### src/rtl/instr_issue_pkg.sv
// instr_issue_pkg: shared field constants, multiDiv codes, FSM states and mul/div decode helper
package instr_issue_pkg;

    localparam logic [3:0] OP_TYPE_A = 4'b1111;
    localparam logic [3:0] FUNCT_MUL = 4'b0100;
    localparam logic [3:0] FUNCT_DIV = 4'b0101;

    localparam logic [1:0] MD_NONE = 2'b00;
    localparam logic [1:0] MD_MUL  = 2'b01;
    localparam logic [1:0] MD_DIV  = 2'b10;

    typedef enum logic {
        S_RUN  = 1'b0,
        S_WAIT = 1'b1
    } state_t;

    function automatic logic [1:0] md_decode(input logic [3:0] opc, input logic [3:0] fn);
        return (opc != OP_TYPE_A) ? MD_NONE :
               (fn == FUNCT_MUL)  ? MD_MUL  :
               (fn == FUNCT_DIV)  ? MD_DIV  : MD_NONE;
    endfunction

endpackage

### src/rtl/issue_muldiv_timer.sv
// issue_muldiv_timer: down-counter that tracks the remaining held cycles of a mul/div
//  clk, rst     : clock, synchronous active-high reset
//  i_clr        : flush, clears the count
//  i_load       : load i_load_val (N-1) on the issue edge
//  o_zero       : count is zero (last held cycle or idle)
//  o_last       : count is one (the next cycle is the last held one)
module issue_muldiv_timer #(
    parameter int unsigned W = 4
) (
    input  logic         clk,
    input  logic         rst,
    input  logic         i_clr,
    input  logic         i_load,
    input  logic [W-1:0] i_load_val,
    output logic         o_zero,
    output logic         o_last
);

    logic [W-1:0] r_cnt;

    always_ff @(posedge clk) begin
        if (rst || i_clr)
            r_cnt <= '0;
        else if (i_load)
            r_cnt <= i_load_val;
        else if (r_cnt != '0)
            r_cnt <= r_cnt - 1'b1;
    end

    assign o_zero = (r_cnt == '0);
    assign o_last = (r_cnt == W'(1));

endmodule

### src/rtl/instr_issue.sv
// instr_issue: accepts fetch words, splits fields, decodes multiDiv and holds mul/div for its latency
//  clk, rst            : clock, synchronous active-high reset
//  in_valid/in_instr   : fetch handshake input, in_ready back to fetch
//  flush               : drop any held instruction, outputs go NOP next cycle
//  opcode/op1/op2/funct: registered instruction fields
//  multiDiv            : 00 none, 01 mul, 10 div
//  issue_valid         : outputs carry a real instruction
//  muldiv_last         : final held cycle of a mul/div
//  ISSUE_PERF_EN       : when defined adds issued_cnt and stall_cnt counters
module instr_issue
    import instr_issue_pkg::*;
#(
    parameter int unsigned MUL_CYCLES = 3,
    parameter int unsigned DIV_CYCLES = 8,
    parameter logic [3:0]  NOP_OPCODE = 4'b0000
) (
    input  logic        clk,
    input  logic        rst,
    input  logic        in_valid,
    input  logic [15:0] in_instr,
    output logic        in_ready,
    input  logic        flush,
    output logic [3:0]  opcode,
    output logic [1:0]  multiDiv,
    output logic [3:0]  op1,
    output logic [3:0]  op2,
    output logic [3:0]  funct,
    output logic        issue_valid,
    output logic        muldiv_last
`ifdef ISSUE_PERF_EN
    ,
    output logic [31:0] issued_cnt,
    output logic [31:0] stall_cnt
`endif
);

    localparam int unsigned MAX_N = (MUL_CYCLES > DIV_CYCLES) ? MUL_CYCLES : DIV_CYCLES;
    localparam int unsigned CNT_W = $clog2(MAX_N) + 1;
    localparam logic [CNT_W-1:0] MUL_LOAD = CNT_W'(MUL_CYCLES - 1);
    localparam logic [CNT_W-1:0] DIV_LOAD = CNT_W'(DIV_CYCLES - 1);

    state_t           r_state;
    state_t           w_state_nxt;
    logic             w_accept;
    logic [1:0]       w_md;
    logic             w_is_md;
    logic             w_multi;
    logic             w_load;
    logic [CNT_W-1:0] w_load_val;
    logic             w_cnt_zero;
    logic             w_cnt_last;
    logic             w_hold;

    assign w_accept   = in_valid && in_ready;
    assign w_md       = md_decode(in_instr[15:12], in_instr[3:0]);
    assign w_is_md    = (w_md != MD_NONE);
    // Only latencies above one need the WAIT state; N==1 issues like a plain op
    assign w_multi    = ((w_md == MD_MUL) && (MUL_CYCLES > 1)) || ((w_md == MD_DIV) && (DIV_CYCLES > 1));
    assign w_load     = w_accept && w_multi;
    assign w_load_val = (w_md == MD_MUL) ? MUL_LOAD : DIV_LOAD;
    assign w_hold     = (r_state == S_WAIT) && !w_cnt_zero;

    issue_muldiv_timer #(.W(CNT_W)) u_timer (
        .clk        (clk),
        .rst        (rst),
        .i_clr      (flush),
        .i_load     (w_load),
        .i_load_val (w_load_val),
        .o_zero     (w_cnt_zero),
        .o_last     (w_cnt_last)
    );

    always_ff @(posedge clk) begin
        if (rst)
            r_state <= S_RUN;
        else
            r_state <= w_state_nxt;
    end

    always_comb begin
        w_state_nxt = r_state;
        in_ready    = 1'b0;
        if (!rst && !flush)
            in_ready = (r_state == S_RUN) || w_cnt_zero;
        if (flush)
            w_state_nxt = S_RUN;
        else if (w_accept)
            w_state_nxt = w_load ? S_WAIT : S_RUN;
        else if ((r_state == S_WAIT) && w_cnt_zero)
            w_state_nxt = S_RUN;
    end

    always_ff @(posedge clk) begin
        if (rst || flush) begin
            opcode      <= NOP_OPCODE;
            multiDiv    <= MD_NONE;
            op1         <= '0;
            op2         <= '0;
            funct       <= '0;
            issue_valid <= 1'b0;
            muldiv_last <= 1'b0;
        end else if (w_accept) begin
            opcode      <= in_instr[15:12];
            op1         <= in_instr[11:8];
            op2         <= in_instr[7:4];
            funct       <= in_instr[3:0];
            multiDiv    <= w_md;
            issue_valid <= 1'b1;
            // A single-cycle mul/div is its own last cycle
            muldiv_last <= w_is_md && !w_multi;
        end else if (w_hold) begin
            muldiv_last <= w_cnt_last;
        end else begin
            opcode      <= NOP_OPCODE;
            multiDiv    <= MD_NONE;
            op1         <= '0;
            op2         <= '0;
            funct       <= '0;
            issue_valid <= 1'b0;
            muldiv_last <= 1'b0;
        end
    end

`ifdef ISSUE_PERF_EN
    always_ff @(posedge clk) begin
        if (rst) begin
            issued_cnt <= '0;
            stall_cnt  <= '0;
        end else begin
            if (w_accept)
                issued_cnt <= issued_cnt + 32'd1;
            if (in_valid && !in_ready && !flush)
                stall_cnt <= stall_cnt + 32'd1;
        end
    end
`endif

endmodule

### config.mk
export PLATFORM = ihp-sg13g2
export DESIGN_NAME = instr_issue
export DESIGN_NICKNAME = d
export VERILOG_FILES = /design/src/rtl/instr_issue_pkg.sv /design/src/rtl/issue_muldiv_timer.sv /design/src/rtl/instr_issue.sv
export SDC_FILE = /design/constraint.sdc
export NUM_CORES = 1
export LEC_CHECK = 0
export ABC_CLOCK_PERIOD_IN_PS = 1300
export BUFFER_PORTS_ARGS = -buffer_cell sg13g2_buf_2
export CAP_MARGIN = 20
export CORE_ASPECT_RATIO = 0.9
export CORE_UTILIZATION = 25
export CTS_CLUSTER_DIAMETER = 60
export DETAILED_ROUTE_END_ITERATION = 8
export PLACE_DENSITY = 0.52
export RECOVER_POWER = 50
export SYNTH_ARGS = -nofsm -noshare
export SYNTH_HDL_FRONTEND = slang
export SYNTH_SLANG_ARGS = --single-unit
### constraint.sdc
create_clock -name clk -period 1.3 [get_ports clk]
set_clock_uncertainty 0.1 [all_clocks]
set_input_delay 0.13 -clock clk [delete_from_list [all_inputs] [get_ports clk]]
set_output_delay 0.13 -clock clk [all_outputs]
set_load 0.01 [all_outputs]
Yosys cells after proc, flatten, opt, wreduce, memory -nomap -nowiden:

Index checks and enable logic that the tools add are counted.

* logic and storage cells: 58
* input bits: 20
* register bits: 25

* equality and inequality tests: 7
* reductions and logical operators: 19
* add/subtract/negate cells: 1
* muxes and demuxes: 21
* bitwise operators: 1

Operators with widths (count)
* 4-bit 2-to-1 mux: 7
* 2-bit 2-to-1 mux: 5
* 4-bit by 3-bit == test with 1-bit output, second input constant: 2
* 1-bit 2-to-1 mux: 8
* 1-bit logical AND: 6
* 2-bit nonzero test: 3
* 4-bit by 1-bit == test with 1-bit output, second input constant: 1
* 1-bit logical NOT: 4
* 4-bit logical NOT: 1
* 4-bit != test, second input constant: 1
* 4-bit nonzero test: 1
* 4-bit by 1-bit subtractor with 4-bit output, second input constant: 1
* 1-bit logical OR: 3
* 3-bit 2-to-1 mux: 1
* 2-bit by 1-bit == test with 1-bit output, second input constant: 1
* 2-bit == test, second input constant: 1
* 2-bit != test, second input constant: 1
* 2-bit OR reduction: 1
* 1-bit inverter: 1

Longest topological paths before layout:

Gate-level depths: netlist of run 1.

* depth in word-level cells: 9
* mapped depth: 6
* gate-level depth less buffers: 4

By module:

A second synthesis of run 1 with hierarchy kept.

* cell total of the unflattened synthesis: 126
* area, all modules: 2119.2 um2

Modules (own cells, without submodules)
* instr_issue: seq. area each 1028.8 um2, area an instance 1678.3 um2, cells each 98, times used 1
* issue_muldiv_timer: seq. area each 196.0 um2, area an instance 440.9 um2, cells each 28, times used 1

Worst setup path before layout of run 1:

No wires, ideal clock.

* path kind: reg-to-reg
* start: reg u_timer.r_cnt[0]
* end: reg funct[0]
* path slack: 200 ps
* setup time: 118 ps
* period minus slack after synthesis: 1100 ps
* stages on the path, launching flop included: 6
* arrival: 883 ps
* required time: 1082 ps
* path buffers: 1
* cell sequence: dfrbpq_1 > or4_2 > a21oi_2 > buf_8 > nand3_1 > nand2_1

* longest elaborated chain between the ends: 5
* elaborated cells between the ends (all ways): 8

Ends and longest elaborated chain
* start: declaration: RTL line issue_muldiv_timer.sv:19 `logic [W-1:0] r_cnt;`
* start signal: assignment: RTL line issue_muldiv_timer.sv:25 `r_cnt <= i_load_val;`
* start signal: assignment: RTL line issue_muldiv_timer.sv:27 `r_cnt <= r_cnt - 1'b1;`
* 4-bit logical NOT *: RTL line issue_muldiv_timer.sv:30 `assign o_zero = (r_cnt == '0);`
* 1-bit logical OR *: RTL line instr_issue.sv:84 `in_ready = (r_state == S_RUN) || w_cnt_zero;`
* 1-bit 2-to-1 mux *: RTL line instr_issue.sv:83 `if (!rst && !flush)`
* net in_ready: RTL line instr_issue.sv:21 `output logic in_ready,`
* 1-bit logical AND *: RTL line instr_issue.sv:54 `assign w_accept = in_valid && in_ready;`
* 2-bit != test (no line) / 4-bit 2-to-1 mux (equally long branches)
* end signal: assignment: RTL line instr_issue.sv:106 `funct <= in_instr[3:0];`
* end: declaration: RTL line instr_issue.sv:27 `output logic [3:0] funct,`

Mark *: on every way through the listed nets, which the timed path passes. The rest lies on a longest branch.
A chain may end at the register's enable or synchronous reset.

Worst setup path after layout of run 1:

* start: reg u_timer.r_cnt[0]
* end: out in_ready

* longest elaborated chain between the ends: 3

Ends and longest elaborated chain (RTL line)
* 4-bit logical NOT: issue_muldiv_timer.sv:30
* 1-bit logical OR: instr_issue.sv:84
* 1-bit 2-to-1 mux: instr_issue.sv:83
* end: declaration: instr_issue.sv:21

No other way between the ends.

==> results of run 1 <==
## flip-flops by register name (all words and copies together), names as in the netlist
| name | cells |
|---|---|
| op2 | 4 |
| issue_valid | 1 |
| op1 | 4 |
| r_state | 1 |
| opcode | 4 |
| muldiv_last | 1 |
| funct | 4 |
| multiDiv | 2 |
| u_timer.r_cnt | 4 |
## final timing paths
kind / from / cells after the start / slack, ns / endpoint
setup / recovery: u_timer.r_cnt[0] / 4 / 0.09 / in_ready
setup reg to reg: u_timer.r_cnt[0] / 6 / 0.11 / op2[3]
hold / removal: in_instr[4] / 3 / 0.01 / op2[0]
hold reg to reg: opcode[1] / 2 / 0.18 / opcode[1]
## layout make-up
cell class,instances,area [um^2],share of cell area [%]
Timing Repair Buffer,53,486,18.0
Clock inverter,3,16.3,0.604
Tie cell,25,181,6.72
Sequential cell,25,1220,45.3
Multi-Input combinational cell,81,709,26.3
Clock buffer,5,72.6,2.69
Inverter,2,10.9,0.403
## where the power goes
| group | total, mW | switching [mW] | internal (mW) |
|---|---|---|---|
| Combinational | 0.0808 | 0.0414 | 0.0394 |
| Clock | 0.312 | 0.163 | 0.149 |
| Sequential | 1.06 | 0.00413 | 1.05 |
## cells in the mapped netlist
cell type	count	area, um^2
o21ai_1	5	45.4
and3_1	1	12.7
nand3_1	17	154
nand2b_1	1	9.07
tiehi	1	7.26
dfrbpq_1	25	1220
nand2_1	36	261
nand4_1	1	10.9
nor2_1	3	21.8
or4_2	1	16.3
nor2b_1	3	27.2
a22oi_1	1	10.8
and2_1	3	27.2
a21oi_1	3	27.2
xnor2_1	1	14.5
a21oi_2	1	14.5
inv_1	2	10.9
and4_1	2	29.0
buf_2	1	9.07
buf_4	2	29.0
and4_2	1	16.3
or2_2	1	10.9
buf_8	2	47.2
## cells by family after synthesis
group | count (synthesis) | synth area share [%]
buf+inv | 7 | 4.72
compound gates | 10 | 4.81
flops | 25 | 60.1
xor+xnor | 1 | 0.712
other cells | 1 | 0.356
simple gates | 70 | 29.3
## stage by stage
| step | hold WS (ns) | util [%] | power (mW) |
|---|---|---|---|
| global placement | 0.171 | 32.5 | 1.15 |
| floorplan | 0.112 | - | 1.11 |
| detailed placement | 0.174 | 32.5 | 1.15 |
| CTS | 0.00131 | 34.4 | 1.47 |
| finish | 0.0101 | 34.4 | 1.45 |
| global route | 0.00502 | 34.4 | 1.51 |
## routing by layer
| metal | GRT usage [%] | vias up |
|---|---|---|
| Metal4 | 0 | 0 |
| Metal5 | 0 | - |
| Metal2 | 8.77 | 386 |
| Metal3 | 6.02 | 4 |
| Metal1 | - | 537 |
## timing repair
| action | 4_1_cts | 5_1_grt |
|---|---|---|
| endpoints found under the hold margin | 3 | 2 |
| hold buffers | 3 | 2 |
| gates resized for setup | 0 | 3 |
| pin swaps | 1 | 0 |
| setup buffers | 1 | 0 |
| setup endpoints to repair | 1 | 11 |
## worst reg2reg max path, stage by stage, from the launching register on
cell      delay (ns)
dfrbpq_1        0.21
or4_2           0.30
a21oi_2         0.09
buf_2           0.12
buf_2           0.12
nand3_1         0.09
nand2_1         0.05
==> impl_metrics.toml, run 1 <==
[status]
status = "finished, final reports clean"

[placement]
port_buffers = 40
placed_cells = 180
place_ws_ns = 0.102
dpl_cell_area_um2 = 2560
dpl.hpwl_mm = 3.27
gp_congestion = 0.495

[worst_setup_path]
cp_max_fo = 5
critPathBufInv = 2
crit_path_cell_trace = "or4_2 > a21oi_2 > buf_2 > buf_2"
worst-setup-path-type = "reg2out"
max_stage_delay_ns = 0.30
cp_top_family = "simple AND/OR/NAND/NOR gates"
cp_data_arrival_time_ns = 0.98
critPathSlowestCell = "or4_2"
cpMostUsedCell = "buf_2"
worstSetupEndpointType = "output port"
startpoint_type = "flop"
required_ns = 1.07

[pwr]
peakVddDrop_v = 0.00615
p_leak_nw = 329
p_per_area_nw_per_um2 = 537

[logic_synthesis]
synthCells = 114
yosysSeqAreaShare_pct = 60.1
syn_area_um2 = 2040
ys_ff_latch = 25
synth_cell_types = 23
synth.avg_cell_area_um2 = 17.9
yosysWarnings = 1

[die]
start_util_pct = 25.9
core-area_um2 = 7860
die_h_um = 121
die_area_um2 = 15700
taps = 0
die_x_um = 130
row_count = 22
io_pins = 41

[global_routing]
grt_pass1_vias = 1016
grt_max_degree = 9
grt_antenna_before_repair = 0
grt_usage_pct = 3.60
grt.overflow.total = 0
grt_first_pass_wirelength_mm = 6.13

[clock_network]
ctsRootBufferMaster = "buf_4"
cts_sinks = 25
clock_latency_ns = 0.19
cts_buffer_depth = 2
cts_tree = "built"
htree_levels = 2
clkTransAtPathRegs_ns = 0.04
numCtsBuffers = 5

[timing]
maxSlewHeadroom_pct = 92.5
rsz0062_at_grt = "no"
fin_ws_ns = 0.0922
fmax_mhz = 828
final-setup-viol-count = 0
hold_viol_final = 0
slew_violations = 0
finalCritPeriodShare_pct = 92.9
fin_tns_setup_ns = 0
period_minus_slack_ns = 1.21
tightestPinTransition_ns = 0.187
drv_fanout = 0

[run]
drv_cap = 0

[routing]
vias = 927
top_layer = "Metal4"
drtAntennaViolNets = 0
remaining_drc_errors = 0
routedLengthmetal2_mm = 2.08
routed_wirelength_mm = 3.90
first_iter_violations = 28
dr.pass1.iters = 3
metal4_length_um = 3
wl_per_cell_um = 20.1
metal3_length_mm = 1.82
routed_via_density = 4.78

[final_layout]
stdcell_count = 194
diodes = 0
final_nets = 213
final_cell_mix = "nand2_1, dfrbpq_1, tiehi"
areaGrowthSynthToFinish_pct = 32.6
fill_cells = 548
final_common_cell = "nand2_1"
drive_above_1_share_pct = 17.5
fin_area_um2 = 2700

[hold_path]
hold_class = "in2reg"
Note: power is estimated with default switching activity, not from simulation.
==> run 2: changes to the inputs <==
- SYNTH_HIERARCHICAL: unset -> 1
==> run 2 against run 1 <==
Effect of this change: final cell count grew 7.2%; clock power rose by 2%; setup slack better by 0.017 ns; synthesized area grew 4.0%; combinational power is 4.5% lower; register-to-register slack barely moved; die area rose by 2.9%; flip-flop and latch count unchanged; design area increased by 3.5%; critical endpoint unchanged; synthesized cell count rose by 11%; sequential share of layout area down 1.5 points; hold slack worse by 0.0026 ns.
==> impl_metrics.toml, run 2 <==
[status]
status = "finished, final reports clean"

[clock_network]
cts_buffer_depth = 2
ctsRootBufferMaster = "buf_4"
cts_sinks = 25
numCtsBuffers = 5
cts_tree = "built"
clkTransAtPathRegs_ns = 0.05
clock_latency_ns = 0.19
htree_levels = 2

[logic_synthesis]
synth.largest_area_cell = "dfrbpq_1"
syn_area_um2 = 2120
yosys.area.top_type_share_pct = 57.8
synth_cell_types = 27
ys_ff_latch = 25
yosysMostFrequentCell = "dfrbpq_1"
synth.avg_cell_area_um2 = 16.8
yosysWarnings = 4
ys_top_cells_by_area = "dfrbpq_1, o21ai_1, nand3_1, inv_1, nand4_1"
yosysSeqAreaShare_pct = 57.8
synthFlopType = "dfrbpq_1"
yosys-top-cells-count = "dfrbpq_1, inv_1, o21ai_1, nand3_1, nor2_1"
synthCells = 126

[routing]
metal4_length_um = 0
routed_wirelength_mm = 4.12
wl_per_cell_um = 19.8
routed_via_density = 4.55
metal3_length_mm = 2.06
routedLengthmetal2_mm = 2.06
first_iter_violations = 46
vias = 946
top_layer = "Metal3"
drtAntennaViolNets = 0
remaining_drc_errors = 0
dr.pass1.iters = 4

[die]
row_count = 22
taps = 0
io_pins = 41
core-area_um2 = 8020
die_h_um = 122
start_util_pct = 26.4
die_area_um2 = 16200
die_x_um = 132

[final_layout]
finalCoreUtilization_pct = 34.8
diodes = 0
areaGrowthSynthToFinish_pct = 31.9
final_common_cell = "buf_1"
final_nets = 227
fin_area_um2 = 2800
fill_cells = 555
final_cell_mix = "buf_1, tiehi, dfrbpq_1"
drive_above_1_share_pct = 16.3

[pwr]
p_leak_nw = 331
power_switching_uw = 215
pwr-share-comb_pct = 5.3
p_int_mw = 1.24
peakVddDrop_v = 0.00197
power_frac_clock_pct = 21.9
p_seq_share_pct = 72.8
p_per_area_nw_per_um2 = 519
switching_share_pct = 14.8

[timing]
period_minus_slack_ns = 1.19
fmax_mhz = 840
final-setup-viol-count = 0
hold_viol_final = 0
fin_tns_setup_ns = 0
finalCritPeriodShare_pct = 91.6
slew_violations = 0
rsz0062_at_grt = "no"
maxSlewHeadroom_pct = 90.4
drv_fanout = 0
tightestPinTransition_ns = 0.241

[worst_setup_path]
critPathBufInv = 2
cp_max_fo = 3
cp_top_family = "simple AND/OR/NAND/NOR gates"
required_ns = 1.07
max_stage_delay_ns = 0.20
worstSetupEndpointType = "output port"
cp_data_arrival_time_ns = 0.96
crit_path_cell_trace = "nor4_2 > nand2b_1 > buf_1 > and2_1 > buf_2"
critPathSlowestCell = "dfrbpq_1"
worst-setup-path-type = "reg2out"
startpoint_type = "flop"

[global_routing]
grt_usage_pct = 3.78
grt_first_pass_wirelength_mm = 6.54
grt.overflow.total = 0
grt_pass1_vias = 1082
grt_max_degree = 9
grt_antenna_before_repair = 0

[hold_path]
hold_class = "in2reg"

[placement]
dpl_cell_area_um2 = 2700
gp_congestion = 0.531
port_buffers = 40
dpl.hpwl_mm = 3.30

[run]
drv_cap = 0
[run 2: changes by cell type in the layout (fill, tap and decap cells not counted), moves of 3 or more]
| cell | previous run | this run |
|---|---|---|
| buf_1 | 23 | 30 |
| dlygate4sd3_1 | 5 | 2 |
| inv_1 | 5 | 24 |
| nand2_1 | 36 | 3 |
| o21ai_1 | 5 | 21 |
[run 2: repair_timing]
action | CTS | global route
gates resized for setup | 0 | 2
endpoints found under the hold margin | 2 | 0
setup buffers | 0 | 1
hold buffers | 2 | 0
endpoints found under the setup margin | 0 | 17
[run 2: worst register-to-register path, stage delays in order, from the launching register on]
cell and delay, ns:
dfrbpq_1 0.20, nor4_2 0.19, nand2b_1 0.12, nand3_1 0.11, buf_2 0.12, buf_2 0.12, o21ai_1 0.09
[run 2: stage by stage]
step | power [mW] | setup WS, ns | cells | hold WS [ns]
after floorplan | 1.11 | 0.00552 | 150 | 0.140
after global placement | 1.15 | 0.0913 | 197 | 0.175
after detailed placement | 1.15 | 0.0791 | 197 | 0.182
after CTS | 1.47 | 0.0516 | 207 | 0.000227
after global routing | 1.50 | 0.00402 | 208 | 0.000169
final | 1.45 | 0.109 | 208 | 0.00750
[run 2: final timing paths]
kind / start / to / slack (ns) / cells after the start
worst max-delay path: u_timer/r_cnt[0] / in_ready / 0.11 / 5
worst min register to register: funct[3] / funct[3] / 0.19 / 2
worst min-delay path: in_instr[6] / op2[2] / 0.008 / 3
worst max register to register: u_timer/r_cnt[0] / opcode[2] / 0.11 / 6
[run 2: layout make-up]
class / instances / area (um^2) / share of cell area (%)
Clock inverter: 3 / 16.3 / 0.584
Sequential cell: 25 / 1220 / 43.8
Multi-Input combinational cell: 71 / 699 / 25.0
Clock buffer: 5 / 72.6 / 2.60
Timing Repair Buffer: 56 / 474 / 16.9
Tie cell: 27 / 196 / 7.01
Inverter: 21 / 114 / 4.09
[run 2: metal layers]
metal	vias up	global-route usage (%)
Metal2	374	8.52
Metal3	0	6.80
Metal1	572	-
Metal4	0	0
Metal5	-	0
[run 2: kinds of logic (layout without fill, tap and decap cells)]
| family | count (synthesis) | count (layout) | synth area share [%] |
|---|---|---|---|
| other | 3 | 27 | 1.03 |
| and+or+nand+nor | 44 | 44 | 20.2 |
| buffers and inverters | 27 | 85 | 8.39 |
| muxes | 1 | 1 | 0.856 |
| AOI/OAI and AO/OA | 25 | 25 | 11.0 |
| DFF | 25 | 25 | 57.8 |
| xor gates and xnor gates | 1 | 1 | 0.685 |
[run 2: power groups by stage]
stage	sequential, mW	combinational (mW)	clock, mW
2_1_floorplan	1.07	0.0331	0
3_3_place_gp	1.07	0.0768	0
3_5_place_dp	1.07	0.0766	0
4_1_cts	1.06	0.0805	0.329
5_1_grt	1.06	0.0882	0.356
6_report	1.06	0.0772	0.318
==> run 3: changes to the inputs <==
- HOLD_SLACK_MARGIN: unset -> 0.15
==> run 3 against run 2 <==
Effect of this change: first-iteration DRC count rose by 17%; largest cell class unchanged; highest routed layer is now Metal4; clock power barely moved; maximum frequency fell by 2.8%; total power rose by 2.1%; register-to-register slack barely moved; non-clock buffer count rose by 20.
==> impl_metrics.toml, run 3 (same netlist as run 2, synthesis figures left out) <==
[global_routing]
grt_antenna_before_repair = 0
grt.busiest_layer = "Metal2"
grt_usage_pct = 4.01
grt_first_pass_wirelength_mm = 6.98
grt_util_metal2_pct = 9.60
grt_pass1_vias = 1144
grt_use_metal4_pct = 0
grt.overflow.total = 0
grt_max_degree = 9
grt_use_metal3_pct = 6.84

[die]
taps = 0
die_x_um = 132
die_h_um = 122
row_count = 22
start_util_pct = 26.4
core-area_um2 = 8020
io_pins = 41
die_area_um2 = 16200

[routing]
drtAntennaViolNets = 0
wl_per_cell_um = 19.4
routed_wirelength_mm = 4.41
routed_via_density = 4.49
remaining_drc_errors = 0
vias = 1023
first_iter_violations = 54
dr.pass1.iters = 4

[worst_setup_path]
rr_startpoint = "u_timer/r_cnt[0]"
r2r_cells = 7
worstSetupEndpointType = "flop"
reg2reg_to = "u_timer/r_cnt[3]"
reg2reg_slack_ns = 0.10
startpoint_type = "primary input"
cp_max_fo = 7
cp_data_arrival_time_ns = 1.21
worst-setup-path-type = "in2reg"
required_ns = 1.28

[pwr]
p_int_mw = 1.26
power_switching_uw = 218
pwr-share-comb_pct = 7.4
total_power_mw = 1.48
p_leak_nw = 318
peakVddDrop_v = 0.00247
p_seq_share_pct = 71.3
power_frac_clock_pct = 21.3
p_per_area_nw_per_um2 = 477
switching_share_pct = 14.7

[clock_network]
numCtsBuffers = 5
clkTransAtPathRegs_ns = 0.05
clock_latency_ns = 0.19
cts_sinks = 25
ctsRootBufferMaster = "buf_4"
cts_buffer_depth = 2
htree_levels = 2
cts_tree = "built"

[timing]
period_minus_slack_ns = 1.23
slew_violations = 0
hold_viol_final = 0
final-setup-viol-count = 0
finalCritPeriodShare_pct = 94.3
fmax_mhz = 816
fin_tns_setup_ns = 0
drv_fanout = 0
tightestPinTransition_ns = 0.256
maxSlewHeadroom_pct = 89.8

[placement]
placed_cells = 197
dpl.hpwl_mm = 3.30
gp_congestion = 0.531
port_buffers = 40
dpl_cell_area_um2 = 2700

[hold_path]
hold_class = "reg2reg"
holdPathEnd = "funct[3]"
worstHoldStart = "funct[3]"
min_path_cells = 2

[final_layout]
final_common_cell = "buf_1"
fin_area_um2 = 3110
diodes = 0
finalCoreUtilization_pct = 38.7
areaGrowthSynthToFinish_pct = 46.6
final_cell_mix = "buf_1, tiehi, dfrbpq_1"
stdcell_count = 228
final_nets = 247
drive_above_1_share_pct = 15.4

[status]
status = "finished, final reports clean"

[run]
drv_cap = 0
-- run 3: power groups by stage --
| stage | combinational [mW] | clock (mW) | sequential, mW |
|---|---|---|---|
| 4_1_cts | 0.113 | 0.329 | 1.06 |
| 6_report | 0.110 | 0.316 | 1.06 |
| 5_1_grt | 0.123 | 0.356 | 1.06 |
| 3_5_place_dp | 0.0766 | 0 | 1.07 |
| 3_3_place_gp | 0.0768 | 0 | 1.07 |
| 2_1_floorplan | 0.0331 | 0 | 1.07 |
-- run 3: worst max path at each step --
stage,start,slack [ns],end
after global routing,rst,-0.03,u_timer/r_cnt[3]
after detailed placement,u_timer/r_cnt[3],0.08,opcode[2]
after CTS,in_instr[14],0.03,u_timer/r_cnt[2]
after floorplan,u_timer/r_cnt[1],0.006,u_timer/r_cnt[2]
final,rst,0.07,u_timer/r_cnt[3]
after global placement,u_timer/r_cnt[3],0.09,u_timer/r_cnt[2]
-- run 3: what timing repair did --
item                                   in CTS  in global routing
setup endpoints to repair                   0                 17
endpoints found under the hold margin      22                  0
gates resized for setup                     0                  5
hold buffers                               20                  0
setup buffers                               0                  6
-- run 3: critical path, stage by stage --
cell and delay [ns]:
dlygate4sd3_1 0.36, buf_2 0.09, nor2_2 0.10, nand3_1 0.14
nor2_2 0.17, nor2b_1 0.07, a22oi_1 0.09, nor2_1 0.05
-- run 3: cell type report --
| class | instances | area, um^2 |
|---|---|---|
| Sequential cell | 25 | 1220 |
| Tie cell | 27 | 196 |
| Timing Repair Buffer | 76 | 780 |
| Multi-Input combinational cell | 71 | 699 |
| Inverter | 21 | 118 |
| Clock buffer | 5 | 72.6 |
| Clock inverter | 3 | 16.3 |
| Fill cell | 540 | 4920 |
-- run 3: through the flow --
stage	setup slack (ns)	hold slack, ns
2_1_floorplan	0.00552	0.140
3_3_place_gp	0.0913	0.175
3_5_place_dp	0.0791	0.182
4_1_cts	0.0266	0.195
5_1_grt	-0.0273	0.202
6_report	0.0740	0.186
-- run 3: metal layers --
| metal | up-vias | routed length [um] |
|---|---|---|
| Metal1 | 609 | - |
| Metal2 | 412 | 2300 |
| Metal3 | 2 | 2080 |
| Metal4 | 0 | 26 |
| Metal5 | - | 0 |
